===== src/rtl/shift_unit.sv =====
// Multi-cycle barrel-less shifter: moves up to STEP bit positions per clock in
// SLL/SRL/SRA/ROR modes, with valid/ready handshakes on both sides.
module shift_unit #(
  parameter int WIDTH   = 16,
  parameter int STEP    = 1,
  parameter int SHAMT_W = $clog2(WIDTH)
) (
  input  logic               clk,
  input  logic               rst,
  input  logic               in_valid,
  output logic               in_ready,
  input  logic [WIDTH-1:0]   data_in,
  input  logic [SHAMT_W-1:0] shamt,
  input  logic [1:0]         mode,
  output logic               out_valid,
  input  logic               out_ready,
  output logic [WIDTH-1:0]   data_out,
  output logic               carry_out,
  output logic               busy
);

  typedef enum logic [1:0] {IDLE, SHIFT, DONE} state_t;
  typedef enum logic [1:0] {SLL = 2'b00, SRL = 2'b01, SRA = 2'b10, ROR = 2'b11} mode_t;

  localparam logic [SHAMT_W-1:0] STEP_C = SHAMT_W'(STEP);

  state_t             state;
  mode_t              md;
  logic [WIDTH-1:0]   work;
  logic [SHAMT_W-1:0] cnt;
  logic               carry;

  logic [SHAMT_W-1:0] amt;
  logic [SHAMT_W-1:0] out_idx;
  logic [WIDTH-1:0]   shifted;
  logic               shifted_carry;

  always_comb begin
    // NOTE: every signal driven here gets a default first, so no path can infer a latch.
    amt           = (cnt < STEP_C) ? cnt : STEP_C;
    shifted       = work;
    shifted_carry = carry;
    out_idx       = amt - SHAMT_W'(1);
    if (amt != '0) begin
      unique case (md)
        SLL: begin
          shifted = work << amt;
          // WIDTH is a power of two, so 0 - amt wraps to WIDTH - amt: the last bit out.
          out_idx = '0 - amt;
        end
        SRL: shifted = work >> amt;
        SRA: shifted = $signed(work) >>> amt;
        ROR: shifted = WIDTH'({work, work} >> amt);
      endcase
      shifted_carry = work[out_idx];
    end
  end

  // NOTE: sequential state uses non-blocking assignments so all registers update together.
  always_ff @(posedge clk or negedge rst) begin
    if (!rst) begin
      state     <= IDLE;
      md        <= SLL;
      work      <= '0;
      cnt       <= '0;
      carry     <= 1'b0;
      data_out  <= '0;
      carry_out <= 1'b0;
    end else begin
      unique case (state)
        IDLE: if (in_valid) begin
          work  <= data_in;
          cnt   <= shamt;
          md    <= mode_t'(mode);
          carry <= 1'b0;
          state <= SHIFT;
        end
        SHIFT: begin
          work  <= shifted;
          cnt   <= cnt - amt;
          carry <= shifted_carry;
          // Only the final result is published; intermediate steps stay internal.
          if (cnt <= STEP_C) begin
            data_out  <= shifted;
            carry_out <= shifted_carry;
            state     <= DONE;
          end
        end
        DONE: if (out_ready) state <= IDLE;
        default: state <= IDLE;
      endcase
    end
  end

  assign in_ready  = (state == IDLE);
  assign out_valid = (state == DONE);
  assign busy      = (state != IDLE);

endmodule


===== config.mk =====
export PLATFORM = asap7
export DESIGN_NAME = shift_unit
export DESIGN_NICKNAME = d
export VERILOG_FILES = /design/src/rtl/shift_unit.sv
export SDC_FILE = /design/constraint.sdc
export NUM_CORES = 1
export LEC_CHECK = 0
export BUFFER_PORTS_ARGS = -buffer_cell BUFx2_ASAP7_75t_R
export CAP_MARGIN = 20
export CELL_PAD_IN_SITES_DETAIL_PLACEMENT = 0
export CELL_PAD_IN_SITES_GLOBAL_PLACEMENT = 2
export CORE_MARGIN = 1
export CORE_UTILIZATION = 39
export CORNER = TC
export CTS_CLUSTER_SIZE = 20
export DETAILED_ROUTE_END_ITERATION = 6
export GPL_TIMING_DRIVEN = 0
export PLACE_DENSITY_LB_ADDON = 0.1
export SLEW_MARGIN = 20
export SYNTH_ARGS = -nofsm -noshare
export SYNTH_HDL_FRONTEND = slang
export SYNTH_SLANG_ARGS = --single-unit

===== constraint.sdc =====
# times in ps, capacitances in fF
create_clock -name clk -period 250 [get_ports clk]
set_input_delay 37.5 -clock clk [delete_from_list [all_inputs] [get_ports clk]]
set_output_delay 37.5 -clock clk [all_outputs]
set_load 1 [all_outputs]

* Word-level counts from Yosys, hierarchy flattened
Index checks and enable logic that the tools add are counted.
Word-level totals: register bits after elaboration 42, input bits 26, logic and storage cells 52
Cells by class: add/sub/neg operators 3, order comparisons 3, eq/ne operators 8, shifts and indexed selects 4, muxes and demuxes 18, reduce and logical (&&, ||, !) cells 9
Operators with widths (count):
- 16-bit case mux with 4 select lines | 1
- 16-bit 2-to-1 mux | 2
- 16-bit case mux with 2 select lines | 1
- 32-bit by 4-bit right shift with 16-bit output | 1
- 4-bit 2-to-1 mux | 4
- 16-bit by 4-bit left shift with 16-bit output | 1
- 16-bit by 4-bit right shift with 16-bit output | 1
- 16-bit by 4-bit >>> shifter with 16-bit output | 1
- 4-bit case mux with 2 select lines | 1
- 2-bit == test, second input constant | 3
- 2-bit 2-to-1 mux | 3
- 2-bit case mux with 3 select lines | 1
- 2-bit AND reduction | 3
- 4-bit by 5-bit less-than comparator with 1-bit output, second input constant | 1
- 1-bit binary-select mux with 4-bit select | 1
- 2-bit by 1-bit == test with 1-bit output, second input constant | 2
- 4-bit by 1-bit <= comparator with 1-bit output, second input constant | 1
- 2-bit zero test | 2
- 4-bit by 1-bit less-than comparator with 1-bit output, second input constant | 1
- 2-bit inequality test, second input constant | 2
- 2-bit nonzero test | 2
- 4-bit nonzero test | 1
- 1-bit by 4-bit subtractor with 4-bit output, first input constant | 1
- 4-bit by 1-bit subtractor with 4-bit output, second input constant | 1
- 5 further kinds | 7

* Logic depth before layout (Yosys ltp)
Gate-level depths: netlist (run 1).
depth after elaboration 9, depth in mapped cells 7, mapped depth without buffers 5

* Least setup slack after synthesis (run 1)
Ideal clock, no wire load.
kind register -> register, from reg cnt[3], to reg data_out[14], setup time 24.6 ps, data arrival time 216.3 ps, data required time 225.4 ps, setup slack 9.1 ps, cell stages (with the launch flop) 6, path buffers 1, period minus slack after synthesis 240.9 ps, path through DFFASRHQNx1 INVx1 BUFx3 OR4x1 OA211x2 AOI21x1
Between the ends: word-level cells in the longest chain between the ends 5, elaborated cells between the ends (all ways) 11, those cells by class order compare: 2; shift: 4; mux: 3; reduce/logical: 2
RTL lines:
- start, declared | RTL line 30 | logic [SHAMT_W-1:0] cnt;
- start signal, assigned | RTL line 73 | cnt <= shamt;
- start signal, assigned | RTL line 80 | cnt <= cnt - amt;
- 4-bit by 1-bit less-than comparator with 1-bit output | RTL line 40 | amt = (cnt < STEP_C) ? cnt : STEP_C;
- 4-bit 2-to-1 mux | RTL line 40
- 32-bit by 4-bit right shift with 16-bit output (tied with other cells) | RTL line 53 | ROR: shifted = WIDTH'({work, work} >> amt);
- 16-bit case mux with 4 select lines | RTL line 45 | unique case (md)
- 16-bit 2-to-1 mux | RTL line 44 | if (amt != '0) begin
- end signal, assigned | RTL line 84 | data_out <= shifted;
- end, declared | RTL line 17 | output logic [WIDTH-1:0] data_out,
Parallel ways exist; a longest one is shown, timed or not. A chain may end at the register's enable or synchronous reset.

* Final worst setup path (run 1)
from reg md[1], to reg work[15]
Between the ends: word-level cells in the longest chain between the ends 4, elaborated cells between the ends (all ways) 7, those cells by class eq/ne: 3; mux: 3; reduce/logical: 1
RTL lines:
- start, declared | RTL line 28 | mode_t md;
- start signal, assigned | RTL line 74 | md <= mode_t'(mode);
- 2-bit == test (tied with other cells) | RTL line 45
- 16-bit case mux with 4 select lines (*) | RTL line 45
- 16-bit 2-to-1 mux (*) | RTL line 44
- 16-bit case mux with 2 select lines (*) | RTL line 70 | unique case (state)
- end signal, assigned | RTL line 72 | work <= data_in;
- end signal, assigned | RTL line 79 | work <= shifted;
- end, declared | RTL line 29 | logic [WIDTH-1:0] work;
Mark *: on every way between the ends. The rest lies on a longest branch, timed or not.

==> run_results.csv, run 1 <==
group,metric,value,unit
status,status,"finished clean",
sta,worst_slew_pin_slew,190,ps
die,die_x,11.7,µm
synth,syn_inst,248,
clocking,cts_sinks,42,
sta,fmax,4.02,GHz
sta,hold_slack,9.26,ps
route,drc,0,
cells_and_area,diodes,0,
worst_setup_path,criticalPathCategory,"reg -> reg",
worst_setup_path,worstSetupEndpointType,"flip-flop",
synth,yosys.area_share.simple,18.0,%
power_and_ir_drop,switchingPower,0.603,mW
place,place_inst,404,
cells_and_area,n_fill_cell,533,
sta,fin_skew,6.87,ps
sta,relSlewSlack,40.5,%
cells_and_area,layout.nets,398,
worst_setup_path,crit_path_start_kind,"flip-flop",
sta,maxSlewViolCount,0,
power_and_ir_drop,sequentialPowerShare,30.8,%
power_and_ir_drop,power.density,29600,nW/µm²
grt,grt_use_total,7.66,%
clocking,cts-root-buf,"BUFx2",
synth,synth_seq_area_share,43.1,%
clocking,numCtsBuffers,5,
synth,syn_area_per_cell,0.149,µm²
worst_setup_path,path_max_fanout,10,
hold_path,min_path_type,"in -> reg",
grt,grt_first_pass_wirelength,1350,µm
flow_run,drv_cap,0,
sta,fin_crit,249,ps
cells_and_area,layout_common_cells,"BUFx2 (68), DFFASRHQNx1 (42), TIEHIx1 (42)",
die,coreArea,91.3,µm²
clocking,clock_latency,59,ps
worst_setup_path,ff2ff_setup_slack,1,ps
synth,yosysWarnings,1,
place,gp_congestion,0.532,
cells_and_area,final_common_cell,"BUFx2",
synth,syn_area,36.9,µm²
sta,rsz0062_at_grt,"true",
place,hpwl,592,µm
synth,synth_seq_cells,42,
power_and_ir_drop,power.internal,0.820,mW
power_and_ir_drop,ir_drop,0.00654,V
synth,synthTopCellsByArea,"DFFASRHQNx1 (43%), AOI221x1 (8.3%), AO21x1 (5.7%), AOI21x1 (5.4%), OA211x2 (5.4%)",
die,std_cell_rows,35,
worst_setup_path,cp.arrival,288,ps
grt,grt_max_degree,43,
synth,synth_xor_area_share,0,%
sta,setup_viol,0,
cells_and_area,drive_gt1_share,38.1,%
clocking,cts-htree-levels,2,
die,fp.dieArea,138,µm²
die,initial_utilization,40.4,%
worst_setup_path,required,289,ps
power_and_ir_drop,p_total,1.42,mW
route,drt_iter0_drc,103,
route,wl,850,µm
die,die_y,11.7,µm
sta,hold_viol,0,
power_and_ir_drop,p_comb_share,60.6,%
route,num_vias,2938,
power_and_ir_drop,power.share.clock,8.6,%
sta,min_period_over_period,99.5,%
synth,yosysUniqueCellTypes,33,
power_and_ir_drop,swShare,42.4,%
route,drt_first_pass_iters,2,
cells_and_area,stdcell_area,48.0,µm²
route,routedWlPerCell,1.92,µm
cells_and_area,final_cells,443,
synth,synthAdderAreaFrac,0,%
cells_and_area,syn_to_final_growth,30.0,%
grt,grt_pass1_vias,2783,
grt,overflow,0,
synth,synth_compound_area_share,29.5,%
synth,yosysTopAreaCell,"DFFASRHQNx1",
place,port_buffers,45,
clocking,tritoncts,"done",
clocking,clkTransAtPathRegs,46,ps
cells_and_area,final_core_util,52.5,%
die,ios,46,
clocking,cts_buffer_depth,2,
route,drtAntennaViolNets,0,
synth,synth.top_cell.area_share,43.1,%
synth,synth_comb_area_leader,"compound AO/OA/AOI/OAI gates",
route,vias_per_cell,6.63,
place,dpl_cell_area,44.0,µm²
power_and_ir_drop,power.leakage,33.5,nW
## cell type report
class	count	area, µm²	area share, %
Inverter	29	1.39	2.89
Tap cell	70	2.04	4.25
Clock buffer	7	0.744	1.55
Tie cell	42	1.84	3.83
Multi-Input combinational cell	157	17.8	37.0
Buffer	18	2.33	4.86
Sequential cell	42	15.9	33.2
Timing Repair Buffer	77	5.88	12.2
Clock inverter	1	0.0875	0.182
## cells by family after synthesis
kind of cell | count (synthesis)
AO/OA/AOI/OAI | 87
AND/OR/NAND/NOR | 70
flip-flops | 42
buffers and inverters | 48
other | 1
## metrics by stage
step	setup TNS [ps]	setup WS, ps
after floorplan	0	9.08
after CTS	0	1.50
after global routing	-17.8	-2.90
final	0	1.16
after global placement	-168	-10.6
after detailed placement	-203	-12.5
## sequential cells by signal (all words and copies together) (netlist names)
signal and cells:
data_out 16, work 16, cnt 4, md 2, state 2, carry 1
carry_out 1
## critical path, cell delays in order, from the launching register on
cell	delay, ps
DFFASRHQNx1	74
BUFx6f	27
BUFx3	28
OR3x1	32
OA21x2	19
OAI22x1	18
OA211x2	31
## layer usage
layer	track usage [%]	wire length, µm
M7	0	0
M5	2.10	28
M6	0	0
M2	18.7	350
M3	14.8	401
M4	1.85	70
## cells in the mapped netlist, drive strengths merged
master	instances
NAND3	1
DFFASRHQN	42
OR3	4
NOR2	16
OA211	17
AO32	1
OAI22	2
OR2	2
AND4	2
OR4	14
AO22	1
AOI221	15
INV	29
AO221	2
AOI211	1
AND3	18
OA21	5
AOI21	17
AND2	5
AND5	1
NAND2	7
AOI22	1
AO21	25
TIEHI	1
BUF	19
## repair_timing
item                       CTS  global route
hold endpoints to repair    17             1
gates resized for setup      6             9
hold buffers                17             1
setup buffers                6             8
setup endpoints to repair   25            22
## path summary, 6_finish.rpt
check / cells after the start / endpoint / from
worst max-delay path: 6 / work[15] / md[1]
worst min-delay path: 4 / work[10] / data_in[10]
worst max register to register: 6 / work[15] / md[1]
worst min register to register: 1 / data_out[0] / data_out[0]
max in group asynchronous: 1 / work[1] / rst
min in group asynchronous: 1 / cnt[1] / rst
## power groups by stage
stage	Clock (mW)	Sequential, mW	Combinational, mW
2_1_floorplan	0	0.436	0.637
5_1_grt	0.128	0.446	0.905
6_report	0.122	0.438	0.862
3_3_place_gp	0	0.451	0.773
4_1_cts	0.124	0.438	0.816
3_5_place_dp	0	0.452	0.775
Power figures use the tool's default switching activity.
==> inputs of run 2 (changes only) <==
Settings changed: CORE_ASPECT_RATIO set to 0.5, HOLD_SLACK_MARGIN set to 5.0, REMOVE_ABC_BUFFERS set to 1.
==> run 2 against run 1 <==
Final cell count decreased by 5.6%. Design area is 1.8% lower. Non-clock buffer count shrank 5. First-iteration DRC count up 1.9%. Register-to-register slack better by 6 ps. Utilization decreased by 1.6 points. Highest routed layer unchanged. Critical path type unchanged. Worst hold slack better by 2.8 ps.
==> run_results.csv, run 2 (synthesized netlist as in run 1, its figures left out) <==
group,metric,value,unit
hold_path,min_path_type,"in -> async",
sta,relSlewSlack,36.9,%
cells_and_area,syn_to_final_growth,27.6,%
clocking,tritoncts,"done",
status,status,"finished clean",
route,m2_length,351,µm
die,die_x,15.8,µm
power_and_ir_drop,ir_drop,0.00677,V
sta,fin_crit,243,ps
clocking,cts_sinks,42,
place,place_inst,365,
place,port_buffers,45,
die,ios,46,
grt,grt_use_total,7.87,%
die,std_cell_rows,25,
route,drc,0,
route,num_vias,3056,
power_and_ir_drop,switchingPower,0.603,mW
power_and_ir_drop,power.density,30200,nW/µm²
sta,worst_slew_pin_slew,202,ps
place,gp_congestion,0.530,
cells_and_area,final_core_util,50.9,%
route,wl_m4,101,µm
power_and_ir_drop,power.leakage,33.1,nW
route,wl_m3,398,µm
sta,fmax,4.12,GHz
grt,grt_max_degree,43,
cells_and_area,final_common_cell,"BUFx2",
grt,overflow,0,
worst_setup_path,criticalPathCategory,"reg -> reg",
worst_setup_path,cp.arrival,283,ps
clocking,cts-htree-levels,2,
cells_and_area,final_cells,418,
cells_and_area,diodes,0,
power_and_ir_drop,p_comb_share,58.5,%
clocking,numCtsBuffers,5,
die,coreArea,92.6,µm²
worst_setup_path,crit_path_start_kind,"flip-flop",
power_and_ir_drop,power.internal,0.821,mW
worst_setup_path,path_max_fanout,17,
route,drt_iter0_drc,105,
clocking,clock_latency,58,ps
power_and_ir_drop,p_total,1.42,mW
sta,min_period_over_period,97.1,%
cells_and_area,layout_common_cells,"BUFx2 (63), DFFASRHQNx1 (42), TIEHIx1 (42)",
route,routedWlPerCell,2.09,µm
sta,hold_viol,0,
grt,grt_first_pass_wirelength,1380,µm
power_and_ir_drop,power.share.clock,10.1,%
worst_setup_path,required,290,ps
sta,maxSlewViolCount,0,
cells_and_area,layout.nets,393,
route,drtAntennaViolNets,0,
clocking,clkTransAtPathRegs,26,ps
die,fp.dieArea,140,µm²
sta,rsz0062_at_grt,"false",
route,vias_per_cell,7.31,
power_and_ir_drop,swShare,42.3,%
route,wl,875,µm
clocking,cts_buffer_depth,2,
die,initial_utilization,39.9,%
place,hpwl,539,µm
clocking,cts-root-buf,"BUFx4",
sta,setup_viol,0,
cells_and_area,top_regs,"data_out (16), work (16), cnt (4)",
power_and_ir_drop,sequentialPowerShare,31.4,%
sta,fin_skew,4.20,ps
worst_setup_path,worstSetupEndpointType,"flip-flop",
flow_run,drv_cap,0,
die,die_y,8.88,µm
cells_and_area,drive_gt1_share,38.0,%
route,drt_first_pass_iters,4,
grt,grt_pass1_vias,2789,
==> run 2: layout make-up <==
cell class	count	area (µm²)
clock buffers	8	1.04
fillers	538	45.4
inverters	29	1.41
multi-input cells	157	17.9
flip-flops and latches	42	15.9
well taps	50	1.46
tie cells	42	1.84
repair buffers	90	7.54
==> run 2: power by group through the flow <==
stage / Sequential [mW] / Combinational, mW / Clock (mW)
floorplan: 0.474 / 0.513 / 0
global placement: 0.494 / 0.639 / 0
detailed placement: 0.497 / 0.645 / 0
CTS: 0.448 / 0.816 / 0.145
global route: 0.456 / 0.873 / 0.150
finish: 0.448 / 0.833 / 0.144
==> run 2: worst paths after layout <==
| path | depth (start not counted) | slack (ps) | start | to |
|---|---|---|---|---|
| worst max-delay path | 4 | 7 | cnt[1] | data_out[4] |
| worst min-delay path | 1 | 12 | rst | work[6] |
| worst max register to register | 4 | 7 | cnt[1] | data_out[4] |
| worst min register to register | 1 | 56 | carry | carry |
| max in group asynchronous | 1 | 195 | rst | md[1] |
| min in group clk | 3 | 14 | shamt[3] | cnt[3] |
==> run 2: layer usage <==
metal  vias to the layer above  share of wire [%]  GRT usage, %
M5                           0                2.7          1.78
M1                        1093                  -             -
M2                        1705                 40          19.0
M6                           0                  0             0
M7                           -                  0             0
M4                          31                 12          2.97
M3                         227                 45          14.6
==> run 2: through the flow <==
step | hold slack (ps) | setup TNS (ps) | worst slack [ps] | area (µm²)
after floorplan | 16.3 | -619 | -28.5 | 36.7
after global placement | 56.9 | -1990 | -72.3 | 41.4
after detailed placement | 57.0 | -2049 | -73.1 | 41.4
after CTS | 13.5 | 0 | 0.318 | 46.7
after global routing | 11.8 | 0 | 1.18 | 47.1
final | 12.0 | 0 | 7.19 | 47.1
==> run 2: critical path, stage by stage (launching register included) <==
cell	delay (ps)
DFFASRHQNx1	83
BUFx3	31
AND5x2	42
OA211x2	53
AOI21x1	14
==> run 2: timing repair <==
action | 4_1_cts | 5_1_grt
endpoints found under the hold margin | 18 | 0
setup endpoints to repair | 38 | 23
setup buffers | 24 | 3
resized for setup | 9 | 1
pin swaps | 5 | 1
hold buffers | 18 | 0
==> inputs of run 3 (changes only) <==
Settings changed: CELL_PAD_IN_SITES_DETAIL_PLACEMENT 0 to 2, TNS_END_PERCENT set to 50.
==> run 3 against run 2 <==
Combinational power shrank 4.1%. Sequential power is essentially flat. Global-route usage grew 0.67 points. Clock power shrank 4%. Clock skew shrank 1.0 ps. Critical path depth grew 2. Largest power group unchanged. Clock-buffer cell count is the same. Final cell count shrank 1.9%. Worst hold slack lost 0.84 ps. Sequential cell count is the same. Critical path type unchanged. Worst setup slack lost 4.9 ps. Highest routed layer unchanged.
==> run_results.csv, run 3 (synthesized netlist as in run 1, its figures left out) <==
group,metric,value,unit
sta,maxSlewViolCount,0,
status,status,"finished clean",
grt,grt_first_pass_wirelength,1480,µm
grt,overflow,0,
worst_setup_path,criticalPathCategory,"reg -> reg",
sta,fin_crit,248,ps
cells_and_area,layout_common_cells,"BUFx2 (64), DFFASRHQNx1 (42), TIEHIx1 (42)",
sta,relSlewSlack,37.7,%
clocking,cts_buffer_depth,2,
worst_setup_path,cp.arrival,287,ps
sta,setup_viol,0,
route,drt_iter0_drc,77,
cells_and_area,n_fill_cell,622,
cells_and_area,syn_to_final_growth,25.0,%
place,hpwl,581,µm
grt,grt_pass1_vias,2931,
die,std_cell_rows,25,
route,num_vias,2982,
grt,grt_max_degree,43,
cells_and_area,register_area,15.9,µm²
grt,grt_use_total,8.53,%
power_and_ir_drop,ir_drop,0.00584,V
cells_and_area,drive_gt1_share,36.7,%
place,place_inst,365,
route,routedWlPerCell,2.30,µm
route,vias_per_cell,7.27,
route,drt_first_pass_iters,3,
power_and_ir_drop,power.density,30000,nW/µm²
worst_setup_path,slowest_delay,74,ps
clocking,clock_latency,58,ps
place,gp_congestion,0.530,
sta,hold_viol,0,
hold_path,min_path_type,"in -> async",
sta,rsz0062_at_grt,"true",
worst_setup_path,critical_path.cell_chain,"BUFx3, AND4x2, BUFx6f, AND2x4, AO21x1, OAI22x1",
power_and_ir_drop,p_total,1.39,mW
sta,fin_skew,3.16,ps
clocking,cts_sinks,42,
sta,worst_slack,2.24,ps
clocking,cts-root-buf,"BUFx4",
cells_and_area,top_regs,"data_out (16), work (16), cnt (4)",
worst_setup_path,path_max_fanout,16,
clocking,numCtsBuffers,5,
clocking,clkTransAtPathRegs,25,ps
die,ios,46,
cells_and_area,final_common_cell,"BUFx2",
die,die_y,8.88,µm
worst_setup_path,crit_path_top_delay_cell,"DFFASRHQNx1",
sta,fmax,4.04,GHz
clocking,tritoncts,"done",
place,pre_cts_ws,-77.2,ps
route,drc,0,
die,fp.dieArea,140,µm²
flow_run,drv_cap,0,
cells_and_area,layout.nets,385,
cells_and_area,multi_input_area,18.0,µm²
place,port_buffers,45,
sta,worst_slew_pin_slew,199,ps
die,initial_utilization,39.9,%
clocking,cts-htree-levels,2,
die,coreArea,92.6,µm²
cells_and_area,final_cells,410,
cells_and_area,diodes,0,
sta,min_period_over_period,99.1,%
cells_and_area,final_core_util,49.8,%
worst_setup_path,required,290,ps
power_and_ir_drop,power.leakage,31.5,nW
worst_setup_path,worstSetupEndpointType,"flip-flop",
die,die_x,15.8,µm
route,drtAntennaViolNets,0,
route,wl,944,µm
worst_setup_path,crit_path_start_kind,"flip-flop",
-- run 3: what timing repair did --
action                                  CTS  global route
endpoints found under the setup margin   38            19
setup buffers                            17             1
endpoints found under the hold margin    18             0
hold buffers                             18             0
gates cloned                              1             0
pin swaps                                 4             1
gates resized for setup                   9             2
-- run 3: worst max-delay path, delay by kind of cell (launching register included) --
kind | cells | cell delay [ps]
simple gates | 2 | 49
compound gates | 2 | 44
buf+inv | 2 | 60
flops | 1 | 74
-- run 3: worst paths after layout --
| path | from | end | slack, ps | cells after the start |
|---|---|---|---|---|
| worst max-delay path | cnt[0] | carry | 2 | 6 |
| worst min-delay path | rst | work[6] | 11 | 1 |
| worst max register to register | cnt[0] | carry | 2 | 6 |
| worst min register to register | data_out[7] | data_out[7] | 57 | 1 |
| max in group asynchronous | rst | state[1] | 195 | 1 |
| min in group clk | shamt[3] | cnt[3] | 14 | 3 |
-- run 3: routing by layer --
| layer | up-vias | GRT usage [%] | routed length, µm |
|---|---|---|---|
| M1 | 1079 | - | - |
| M2 | 1703 | 20.1 | 400 |
| M3 | 166 | 16.8 | 448 |
| M4 | 34 | 2.38 | 64 |
| M5 | 0 | 2.06 | 30 |
| M6 | 0 | 0 | 0 |
| M7 | - | 0 | 0 |
-- run 3: power by group --
group          internal, mW  switching (mW)
Sequential            0.349          0.0997
Combinational         0.361           0.438
Clock                0.0702          0.0681
-- run 3: through the flow --
step                TNS (ps)  area [µm²]  hold slack, ps
floorplan               -619        36.7            16.3
global placement       -1990        41.4            56.9
finish                     0        46.1            11.2
detailed placement     -2138        41.4            57.8
CTS                    -10.9        45.9            12.9
global route           -8.19        46.1            12.4
-- run 3: final cells by class --
type / instances / share of cell area [%]
repair buffers: 81 / 14.1
multi-input cells: 158 / 39.1
clock buffers: 8 / 2.09
tie cells: 42 / 3.98
inverters: 29 / 3.06
flip-flops and latches: 42 / 34.5
well taps: 50 / 3.16
